--- config.mk ---
export PLATFORM = asap7
export DESIGN_NAME = tx_arb
export DESIGN_NICKNAME = d
export VERILOG_FILES = /design/src/rtl/tx_arb.sv
export SDC_FILE = /design/constraint.sdc
export NUM_CORES = 1
export LEC_CHECK = 0
export ABC_AREA = 1
export CAP_MARGIN = 0
export CORE_UTILIZATION = 50
export CORNER = TC
export CTS_BUF_LIST = BUFx16f_ASAP7_75t_R
export CTS_CLUSTER_SIZE = 28
export DETAILED_ROUTE_END_ITERATION = 7
export DONT_BUFFER_PORTS = 1
export GPL_ROUTABILITY_DRIVEN = 0
export PLACE_DENSITY_LB_ADDON = 0.25
export SKIP_CTS_REPAIR_TIMING = 1
export SLEW_MARGIN = 20
export SYNTH_ARGS = -nofsm -noshare
export SYNTH_HDL_FRONTEND = slang
export SYNTH_SLANG_ARGS = --single-unit
--- constraint.sdc ---
# times in ps, capacitances in fF
create_clock -name clk -period 356 [get_ports clk]
set_input_delay 53.4 -clock clk [delete_from_list [all_inputs] [get_ports clk]]
set_output_delay 53.4 -clock clk [all_outputs]
set_load 2 [all_outputs]
--- src/rtl/tx_arb.sv ---
// tx_arb: two-source round-robin arbiter feeding a single-word holding
// register towards the UART controller.
//
// Parameter
//   BURST       max words granted to one source before re-arbitration (1..15)
// Ports
//   clk, rst_n  system clock (rising edge), asynchronous active-low reset
//   arb_en      1 = grants allowed; 0 = no new grant, pops stop
//   s0_*        source 0 show-ahead pop interface (softmax result stream)
//   s1_*        source 1 show-ahead pop interface (status/loopback stream)
//   tx_*        sink pop interface: tx_data = held word, tx_empty = !valid
//   grant       one-hot current grant (01 = s0, 10 = s1, 00 = none)
//   cnt0, cnt1  words forwarded per source
//
// Build option
//   TX_ARB_CNT_EN  when defined, cnt0/cnt1 count pops (wrapping 16-bit);
//                  otherwise they are tied to zero and no counters exist.
module tx_arb #(
    parameter int unsigned BURST = 4
) (
    input  logic        clk,
    input  logic        rst_n,
    input  logic        arb_en,
    input  logic [15:0] s0_data,
    input  logic        s0_empty,
    output logic        s0_en,
    input  logic [15:0] s1_data,
    input  logic        s1_empty,
    output logic        s1_en,
    output logic [15:0] tx_data,
    output logic        tx_empty,
    input  logic        tx_fifo_en,
    output logic [1:0]  grant,
    output logic [15:0] cnt0,
    output logic [15:0] cnt1
);

    typedef enum logic [1:0] {
        IDLE = 2'd0,
        G0   = 2'd1,
        G1   = 2'd2
    } state_e;

    localparam logic [3:0] BURST_C = 4'(BURST);

    state_e      state_q, state_d;
    logic [15:0] hold_q, hold_d;
    logic        valid_q, valid_d;
    logic [3:0]  bcnt_q, bcnt_d;
    logic        ptr_q, ptr_d;      // last served source: 0 = s0, 1 = s1

    logic consume, can_fill, pop0, pop1, pop;
    logic oth_empty, own_empty, burst_done;

    always_comb begin
        consume    = tx_fifo_en & valid_q;
        can_fill   = ~valid_q | consume;
        pop0       = (state_q == G0) & arb_en & ~s0_empty & can_fill;
        pop1       = (state_q == G1) & arb_en & ~s1_empty & can_fill;
        pop        = pop0 | pop1;
        own_empty  = (state_q == G1) ? s1_empty : s0_empty;
        oth_empty  = (state_q == G1) ? s0_empty : s1_empty;
        // The burst limit is decided on the edge of the last pop so the
        // hand-over to the other source costs no idle cycle.
        burst_done = pop & ((bcnt_q + 4'd1) == BURST_C);
    end

    always_comb begin
        state_d = state_q;
        hold_d  = hold_q;
        valid_d = valid_q;
        bcnt_d  = bcnt_q;
        ptr_d   = ptr_q;

        if (pop0) begin
            hold_d  = s0_data;
            valid_d = 1'b1;
        end else if (pop1) begin
            hold_d  = s1_data;
            valid_d = 1'b1;
        end else if (consume) begin
            valid_d = 1'b0;
        end

        unique case (state_q)
            IDLE: begin
                if (arb_en) begin
                    if (!s0_empty && (s1_empty || ptr_q)) begin
                        state_d = G0;
                        bcnt_d  = '0;
                        ptr_d   = 1'b0;
                    end else if (!s1_empty) begin
                        state_d = G1;
                        bcnt_d  = '0;
                        ptr_d   = 1'b1;
                    end
                end
            end
            G0, G1: begin
                if (!arb_en) begin
                    state_d = IDLE;
                end else if (burst_done) begin
                    bcnt_d = '0;
                    if (!oth_empty) begin
                        state_d = (state_q == G0) ? G1 : G0;
                        ptr_d   = (state_q == G0);
                    end
                end else if (pop) begin
                    bcnt_d = bcnt_q + 4'd1;
                end else if (own_empty) begin
                    state_d = IDLE;
                end
            end
            default: state_d = IDLE;
        endcase
    end

    always_ff @(posedge clk or negedge rst_n) begin
        if (!rst_n) begin
            state_q <= IDLE;
            hold_q  <= '0;
            valid_q <= 1'b0;
            bcnt_q  <= '0;
            ptr_q   <= 1'b1;
        end else begin
            state_q <= state_d;
            hold_q  <= hold_d;
            valid_q <= valid_d;
            bcnt_q  <= bcnt_d;
            ptr_q   <= ptr_d;
        end
    end

    always_comb begin
        grant = 2'b00;
        unique case (state_q)
            G0:      grant = 2'b01;
            G1:      grant = 2'b10;
            default: grant = 2'b00;
        endcase
    end

    assign s0_en    = pop0;
    assign s1_en    = pop1;
    assign tx_data  = hold_q;
    assign tx_empty = ~valid_q;

`ifdef TX_ARB_CNT_EN
    logic [15:0] cnt0_q, cnt1_q;

    always_ff @(posedge clk or negedge rst_n) begin
        if (!rst_n) begin
            cnt0_q <= '0;
            cnt1_q <= '0;
        end else begin
            if (pop0) cnt0_q <= cnt0_q + 16'd1;
            if (pop1) cnt1_q <= cnt1_q + 16'd1;
        end
    end

    assign cnt0 = cnt0_q;
    assign cnt1 = cnt1_q;
`else
    assign cnt0 = '0;
    assign cnt1 = '0;
`endif

endmodule

==> results.md, run 1 <==
* Most frequent cells in the layout: TIELOx1 (32), INVx1 (28), DFFASRHQNx1 (24), TIEHIx1 (24), AO21x1 (20)
* Global-route wire length before repair at 805 um
* I/O pin total at 91
* Most common cell after layout, fill and taps aside: TIELOx1
* Outcome: completed
* Max Transition Viols Final at 0
* Number of global-route vias before repair at 1641
* M2 Use GR at 16.6%
* Total core area at 50.0 sq um
* Fillers at 286
* Clock Path Buffers at 2
* Min Tclk post-route at 321 ps
* Synth area leader: DFFASRHQNx1
* Seq cells post-synth at 24
* Power Density at 13500 nW/um^2
* Final ANT Viol Nets at 0
* GRT Resource Usage Total at 7.40%
* Post-synthesis xor/xnor area fraction at 1.88%
* Sequential share of power at 35.4%
* Synthesized area per cell at 0.125 sq um
* Count of cell types in the netlist at 27
* RSZ-0062 raised after global routing: no
* Slew headroom at 65.3%
* Post-Route WL at 507 um
* Period utilization at 90.3%
* Simple-gate share of the synthesized area at 24.8%
* CP required at 373 ps
* Most used routing layer: M2
* DIE WIDTH at 9.16 um
* Vias post-DR at 1747
* DR vias/cell at 6.20
* Measured slew at the worst slew-check pin at 111 ps
* Initial Util at 51.3%
* Synth top area share at 35.5%
* Die height at 9.16 um
* Fraction of the mapped netlist area in adder cells at 0%
* Post-detail-place hpwl at 404 um
* Area of the multi-input gates at 12.1 sq um
* Total internal power at 228 uW
* Sw Pwr at 150 uW
* Final setup viols at 0
* CTS tree: built
* Post-synthesis compound-gate area fraction at 20.6%
* Final hold violation count at 0
* Clk network pwr share at 22.7%
* Setup TNS at 0 ps
* Post-layout util at 56.0%
* Worst hold path class: in2async
* Largest family of logic cells by synthesized area: simple AND/OR/NAND/NOR gates
* Post-Synthesis Cells at 206
* Final Skew at 1.72 ps
* Die ar. at 84.0 sq um
* Congestion Overflow GR at 0
* PortBufs at 0
* Clock slew at reported path FFs at 11 ps
* Reg-to-reg slack, setup at 35 ps
* Clock latency on the worst-skew pair at 36 ps
* Type of the worst setup path: reg2reg
* DRC violations left at 0
* Synth-to-Final Area Change at 9.26%
* Largest net degree at the start of global routing at 25
* Mapped cell area at 25.7 sq um
* Sw Ratio at 39.7%
* Fraction of layout cells with a size suffix above 1 at 9.57%
* Max Cap Violations at 0
* Register area share after synthesis at 35.5%
* H-tree depth at 1
* CTS sink count at 24
* Register Area at 9.10 sq um
* Type of origin of the critical path: flop
* Synth area leaders: DFFASRHQNx1 (35%), BUFx2 (10%), AO22x1 (8.2%)
* M4 GRT Util at 2.83%
* Maximum VDD drop at 0.00324 V
* CP Capture Type: flop
* Inserted Clock Buffers at 3
* Warning count from the yosys run at 1
* Leakage Power at 0.0173 uW
* Critical Path AT at 339 ps
* Ant. Diodes at 0
* Logic pwr share at 42.0%
* Initial DRC Count at 15
* GR Util M3 at 12.9%
* Row count at 26
* Nets at 270
* R2R cell count at 8
* Clock root buffer: BUFx16f
* FMAX at 3.11 GHz
* Worst Path Max Fanout at 21
* TritonRoute pass-1 iters at 4
* Wire per inst at 1.80 um
## kinds of logic (layout without fill, tap and decap cells)
logic type	count (synthesis)	count (layout)
compound gates	48	48
xor+xnor	3	3
buf+inv	69	39
flops	24	24
other cells	2	56
simple gates	60	60
## metrics by stage
stage	worst slack [ps]	area (sq um)	power, uW	instances	hold slack, ps
after floorplan	73.6	28.0	283	260	26.7
after global placement	39.0	27.0	292	278	30.1
after detailed placement	33.8	27.0	292	278	30.5
after CTS	34.6	28.0	379	281	-10.1
after global routing	19.8	28.0	392	282	36.0
final	34.7	28.0	378	282	32.4
## Yosys cell counts (all sizes together)
master     count
BUF           39
INV           30
DFFASRHQN     24
AO21          21
NAND2         19
OR4           19
AO22          16
NOR2          15
OAI21          7
AOI21          3
NAND3          3
NOR3           2
OR3            2
XOR2           2
AOI211         1
TIEHI          1
TIELO          1
XNOR2          1
## final cells by class
type                            count  share of cell area [%]
Clock buffer                        3                    3.43
Timing Repair Buffer                6                    1.82
Multi-Input combinational cell    111                    43.3
Inverter                           30                    4.84
Sequential cell                    24                    32.4
Tie cell                           56                    8.74
Tap cell                           52                    5.41
## flip-flops by register name, indices dropped and copies added (netlist names)
name     count
valid_q      1
tx_data     16
state_q      2
bcnt_q       4
ptr_q        1
## path summary, 6_finish.rpt
path / end / from
max: bcnt_q[0] / state_q[0]
min: tx_data[5] / rst_n
max reg2reg: bcnt_q[0] / state_q[0]
min reg2reg: ptr_q / ptr_q
max in group asynchronous: ptr_q / rst_n
min in group clk: valid_q / tx_fifo_en
## worst max-delay path, cell delays in order (launching register included)
cell and delay, ps:
DFFASRHQNx1 83, INVx3 24, NOR2x2 28, NAND2x2 23, NOR2x2 29, NOR2x2 42
AO21x2 41, NAND2x1 13, NAND2x1 14
## power by group through the flow
stage / sequential (uW) / clock (uW) / combinational, uW
after floorplan: 134 / 0 / 149
after global placement: 135 / 0 / 156
after detailed placement: 135 / 0 / 157
after CTS: 134 / 86.7 / 158
after global routing: 136 / 88.7 / 168
final: 134 / 85.7 / 159
## metal layers
metal / part of all wire (%) / wire, um / up-vias
M6: 0 / 0 / 0
M7: 0 / 0 / -
M1: - / - / 648
M4: 15 / 77 / 61
M5: 9.1 / 46 / 0
M3: 42 / 215 / 164
M2: 33 / 168 / 874
No activity file was read; power rests on OpenSTA's default activity.
==> run 2, diff against run 1 <==
--- a/config.mk
+++ b/config.mk
@@ -7,5 +7,4 @@
 export LEC_CHECK = 0
 export ABC_AREA = 1
-export CAP_MARGIN = 0
 export CORE_UTILIZATION = 50
 export CORNER = TC
==> constraint.sdc (replaced) <==
# times in ps, capacitances in fF
create_clock -name clk -period 420 [get_ports clk]
set_input_delay 63 -clock clk [delete_from_list [all_inputs] [get_ports clk]]
set_output_delay 63 -clock clk [all_outputs]
set_load 1 [all_outputs]
==> run 2 against run 1 <==
Net effect: largest power group unchanged; die area did not move; register-to-register slack improved by 50 ps; maximum frequency down 4.2%; sequential power down 16%; clock power shrank 12%.
==> results.md, run 2 (synthesis results as in run 1) <==
* Outcome: completed
* Max FFs per register at 16 (unchanged)
* TritonRoute pass-1 iters at 2 (-2)
* Post-layout util at 55.7% (-0.38 points)
* WP buf/inv at 1 (unchanged)
* Ant. Diodes at 0 (unchanged)
* Synth-to-Final Area Change at 8.52%
* Area of the multi-input gates at 12.1 sq um (unchanged)
* Most frequent CP cell: NOR2x2
* Post-detail-place hpwl at 414 um (+2.4%)
* Fraction of layout cells with a size suffix above 1 at 8.77% (-0.79 points)
* Measured slew at the worst slew-check pin at 85.3 ps (-25.9 ps)
* GRT Resource Usage Total at 7.39% (-0.012 points)
* Place WS at 82.2 ps (+48.5 ps)
* Most common cell after layout, fill and taps aside: TIELOx1
* Initial Util at 51.3% (unchanged)
* Delay-heaviest family, CP: simple AND/OR/NAND/NOR gates
* Min Tclk post-route at 335 ps (+14.1 ps)
* Initial DRC Count at 11 (-4)
* Setup TNS at 0 ps (unchanged)
* Crit-path max cell delay at 83 ps (about the same)
* Clock Path Buffers at 2 (unchanged)
* Die height at 9.16 um (unchanged)
* CTS sink count at 24 (unchanged)
* Die ar. at 84.0 sq um (unchanged)
* Slowest CP cell: DFFASRHQNx1
* Worst hold path class: in2async
* Final setup margin at 84.6 ps (+49.9 ps)
* Inserted Clock Buffers at 3 (unchanged)
* Type of origin of the critical path: flop
* Post-Route WL at 519 um (+2.4%)
* Power Density at 11100 nW/um^2 (-18%)
* Final Skew at 1.64 ps (-0.0811 ps)
* Critical Path AT at 354 ps (+15 ps)
* DIE WIDTH at 9.16 um (unchanged)
* Nets at 267 (-1.1%)
* Congestion Overflow GR at 0 (unchanged)
* Type of the worst setup path: reg2reg
* Hold Worst Slack at 2.63 ps (-29.8 ps)
* I/O pin total at 91 (unchanged)
* DR vias/cell at 6.25 (+0.94%)
* Fin cells at 280 (-0.71%)
* Clock latency on the worst-skew pair at 37 ps (about the same)
* Period utilization at 79.9% (-10 points)
* Final ANT Viol Nets at 0 (unchanged)
* Placed Cells incl. Taps at 276 (-0.72%)
* Wire per inst at 1.85 um (+3.1%)
* Vias post-DR at 1751 (+0.23%)
* WL M2 at 187 um (+11%)
* CTS tree: built
* DRC violations left at 0 (unchanged)
* FMAX at 2.98 GHz (-4.2%)
* M3 Routed Length at 233 um (+8.4%)
* Clock root buffer: BUFx16f
* Global-route wire length before repair at 794 um (-1.4%)
* CP required at 439 ps (+65 ps)
* PortBufs at 0 (unchanged)
* Max Cap Violations at 0 (unchanged)
* Number of global-route vias before repair at 1605 (-2.2%)
* Total core area at 50.0 sq um (unchanged)
* Maximum VDD drop at 0.00219 V (-32%)
* Row count at 26 (unchanged)
* Final setup viols at 0 (unchanged)
* Max Transition Viols Final at 0 (unchanged)
* RSZ-0062 raised after global routing: no
* H-tree depth at 1 (unchanged)
* Leakage Power at 0.0169 uW (-2.3%)
* Register Area at 9.10 sq um (unchanged)
* Slew headroom at 73.4% (+8.1 points)
* CP Cell Sequence: INVx3 > NOR2x2 > NAND2x2 > NOR2x2 > NOR2x2 > AO21x2 > NAND2x1 > NAND2x1
* Largest net degree at the start of global routing at 25 (unchanged)
* CP Capture Type: flop
* Fillers at 313 (+9.4%)
* Clock slew at reported path FFs at 11 ps (about the same)
* Worst Path Max Fanout at 21 (unchanged)
* Final hold violation count at 0 (unchanged)
* WL M4 at 53 um (-31%)
* Most frequent cells in the layout: TIELOx1 (32), INVx1 (28), DFFASRHQNx1 (24), TIEHIx1 (24), AO21x1 (20)
-- run 2: final timing paths --
check | slack [ps] | end | startpoint | cells after the start
min in group clk | 49 | valid_q | tx_fifo_en | 3
setup / recovery | 85 | bcnt_q[3] | state_q[0] | 8
setup reg to reg | 85 | bcnt_q[3] | state_q[0] | 8
max in group asynchronous | 396 | ptr_q | rst_n | 0
hold / removal | 3 | tx_data[15] | rst_n | 0
hold reg to reg | 58 | ptr_q | ptr_q | 1
-- run 2: cell type report --
| class | count | share of cell area [%] |
|---|---|---|
| multi-input cells | 111 | 43.6 |
| clock buffers | 3 | 3.46 |
| tie cells | 56 | 8.80 |
| well taps | 52 | 5.45 |
| inverters | 30 | 4.87 |
| repair buffers | 3 | 0.942 |
| clock inverters | 1 | 0.209 |
| flip-flops and latches | 24 | 32.7 |
-- run 2: per-stage QoR --
stage / power [uW] / cell area (sq um)
6_report: 310 / 27.8
3_3_place_gp: 235 / 26.8
5_1_grt: 321 / 27.8
3_5_place_dp: 236 / 26.8
4_1_cts: 311 / 27.8
2_1_floorplan: 228 / 28.0
-- run 2: metal layers --
layer | global-route usage (%) | share of wire [%]
M5 | 4.30 | 8.7
M6 | 0 | 0
M7 | 0 | 0
M2 | 17.1 | 36
M4 | 2.68 | 10
M3 | 12.5 | 45
-- run 2: where the power goes --
part,switching [uW],internal (uW),total (uW),leakage (uW)
registers,13.2,100,113,0.00394
clock network,25.2,50.2,75.4,0.00159
logic,78.2,42.7,121,0.0114
==> run 3, diff against run 2 <==
clock period = 320 ps   (was 420 ps; I/O delays follow)
==> run 3 against run 2 <==
Net effect: via count grew 2.5%; critical path depth shrank 5; die area is the same; sequential share of layout area shrank 0.51 points; core utilization grew 0.87 points; design area grew 1.6%; power grew 34%; sequential cell count is the same; worst hold slack gained 22 ps; clock power grew 34%; wire length grew 3.7%; non-clock buffer count grew 5.
==> results.md, run 3 (synthesis results as in run 1) <==
* Synth-to-Final Area Change at 10.2%
* Worst hold path class: in2async
* Inserted Clock Buffers at 3 (unchanged)
* Post-layout util at 56.5% (+0.87 points)
* FMAX at 3.55 GHz
* Clock slew at reported path FFs at 12 ps (about the same)
* Final setup margin at 38.7 ps (-45.9 ps)
* Place WS at 39.9 ps (-42.3 ps)
* Worst Path Max Fanout at 11 (-48%)
* DR vias/cell at 6.29 (+0.66%)
* Nets at 272 (+1.9%)
* Leakage Power at 0.0178 uW (+4.8%)
* Fraction of layout cells with a size suffix above 1 at 10.7% (+2.0 points)
* Type of origin of the critical path: flop
* Total core area at 50.0 sq um (unchanged)
* Critical Path AT at 233 ps (-121 ps)
* TritonRoute pass-1 iters at 2 (unchanged)
* Power Density at 14600 nW/um^2 (+32%)
* Die ar. at 84.0 sq um (unchanged)
* Max FFs per register at 16 (unchanged)
* Max Transition Viols Final at 0 (unchanged)
* Min Tclk post-route at 281 ps
* Final Skew at 1.51 ps (-0.124 ps)
* GRT Resource Usage Total at 7.92% (+0.53 points)
* Wire per inst at 1.89 um (+1.8%)
* Hold Worst Slack at 24.8 ps (+22.2 ps)
* Global-route wire length before repair at 848 um (+6.8%)
* CP required at 272 ps (-167 ps)
* DIE WIDTH at 9.16 um (unchanged)
* Maximum VDD drop at 0.00360 V (+64%)
* WL M4 at 65 um (+23%)
* PortBufs at 0 (unchanged)
* Row count at 26 (unchanged)
* Register Area at 9.10 sq um (unchanged)
* Clock root buffer: BUFx16f
* Vias post-DR at 1794 (+2.5%)
* WL M2 at 189 um (+1.1%)
* Initial Util at 51.3% (unchanged)
* Final setup viols at 0 (unchanged)
* CP Capture Type: output port
* CTS sink count at 24 (unchanged)
* Setup TNS at 0 ps (unchanged)
* Measured slew at the worst slew-check pin at 114 ps (+28.6 ps)
* Post-detail-place hpwl at 422 um (+2.0%)
* I/O pin total at 91 (unchanged)
* Clock latency on the worst-skew pair at 37 ps (about the same)
* Area of the multi-input gates at 12.1 sq um (unchanged)
* RSZ-0062 raised after global routing: no
* Outcome: completed
* Ant. Diodes at 0 (unchanged)
* Post-Route WL at 538 um (+3.7%)
* Clock Path Buffers at 2 (unchanged)
* Final hold violation count at 0 (unchanged)
* Final ANT Viol Nets at 0 (unchanged)
* H-tree depth at 1 (unchanged)
* Slew headroom at 64.4% (-8.9 points)
* Largest net degree at the start of global routing at 25 (unchanged)
* CTS tree: built
* Die height at 9.16 um (unchanged)
* Congestion Overflow GR at 0 (unchanged)
* Type of the worst setup path: reg2out
* DRC violations left at 0 (unchanged)
* Fillers at 282 (-9.9%)
* Period utilization at 87.9%
* Most common cell after layout, fill and taps aside: TIELOx1
* Most frequent cells in the layout: TIELOx1 (32), INVx1 (28), DFFASRHQNx1 (24), TIEHIx1 (24), AO21x1 (20)
* M3 Routed Length at 238 um (+2.1%)
* Max Cap Violations at 0 (unchanged)
* Number of global-route vias before repair at 1735 (+8.1%)
* Initial DRC Count at 9 (-2)
==> run 3: cell types whose count changed in the layout (fill, tap and decap cells not counted) <==
| cell | before | now |
|---|---|---|
| INVx2 | 2 | 1 |
| BUFx3 | 3 | 7 |
| BUFx2 | 0 | 1 |
| INVx3 | 1 | 2 |
==> run 3: per-stage QoR <==
stage | instance area (sq um) | total power (uW) | cells
6_report | 28.3 | 414 | 285
5_1_grt | 28.3 | 430 | 285
4_1_cts | 28.2 | 414 | 284
3_5_place_dp | 27.2 | 312 | 280
3_3_place_gp | 27.2 | 311 | 280
2_1_floorplan | 28.0 | 299 | 260
==> run 3: layout make-up <==
cell class	instances	area share (%)
clock inverters	1	0.258
well taps	52	5.36
clock buffers	3	3.40
multi-input cells	111	42.9
tie cells	56	8.66
repair buffers	8	2.42
flip-flops and latches	24	32.2
inverters	30	4.79
==> run 3: where the power goes <==
| group | internal [uW] | total [uW] | switching, uW |
|---|---|---|---|
| registers | 131 | 147 | 16.0 |
| clock network | 66.3 | 101 | 35.2 |
| logic | 58.9 | 165 | 106 |
| total | 257 | 414 | 157 |
==> run 3: worst paths after layout <==
| path | from | endpoint | slack (ps) | cells after the start |
|---|---|---|---|---|
| min in group clk | tx_fifo_en | valid_q | 33 | 3 |
| setup / recovery | state_q[1] | s0_en | 39 | 3 |
| hold / removal | rst_n | tx_data[6] | 25 | 1 |
| hold reg to reg | ptr_q | ptr_q | 59 | 1 |
| max in group asynchronous | rst_n | ptr_q | 236 | 1 |
| setup reg to reg | state_q[1] | tx_data[0] | 40 | 6 |
==> run 3: per-layer routing <==
layer | up-vias | GRT usage, %
M7 | - | 0
M6 | 0 | 0
M5 | 2 | 4.30
M4 | 61 | 3.16
M3 | 157 | 14.5
M2 | 921 | 17.0
M1 | 653 | -
==> run 3: worst max-delay path: stages (launching register included) <==
cell and delay, ps:
DFFASRHQNx1 81, NAND2x1 40, NOR3x2 34, BUFx3 38
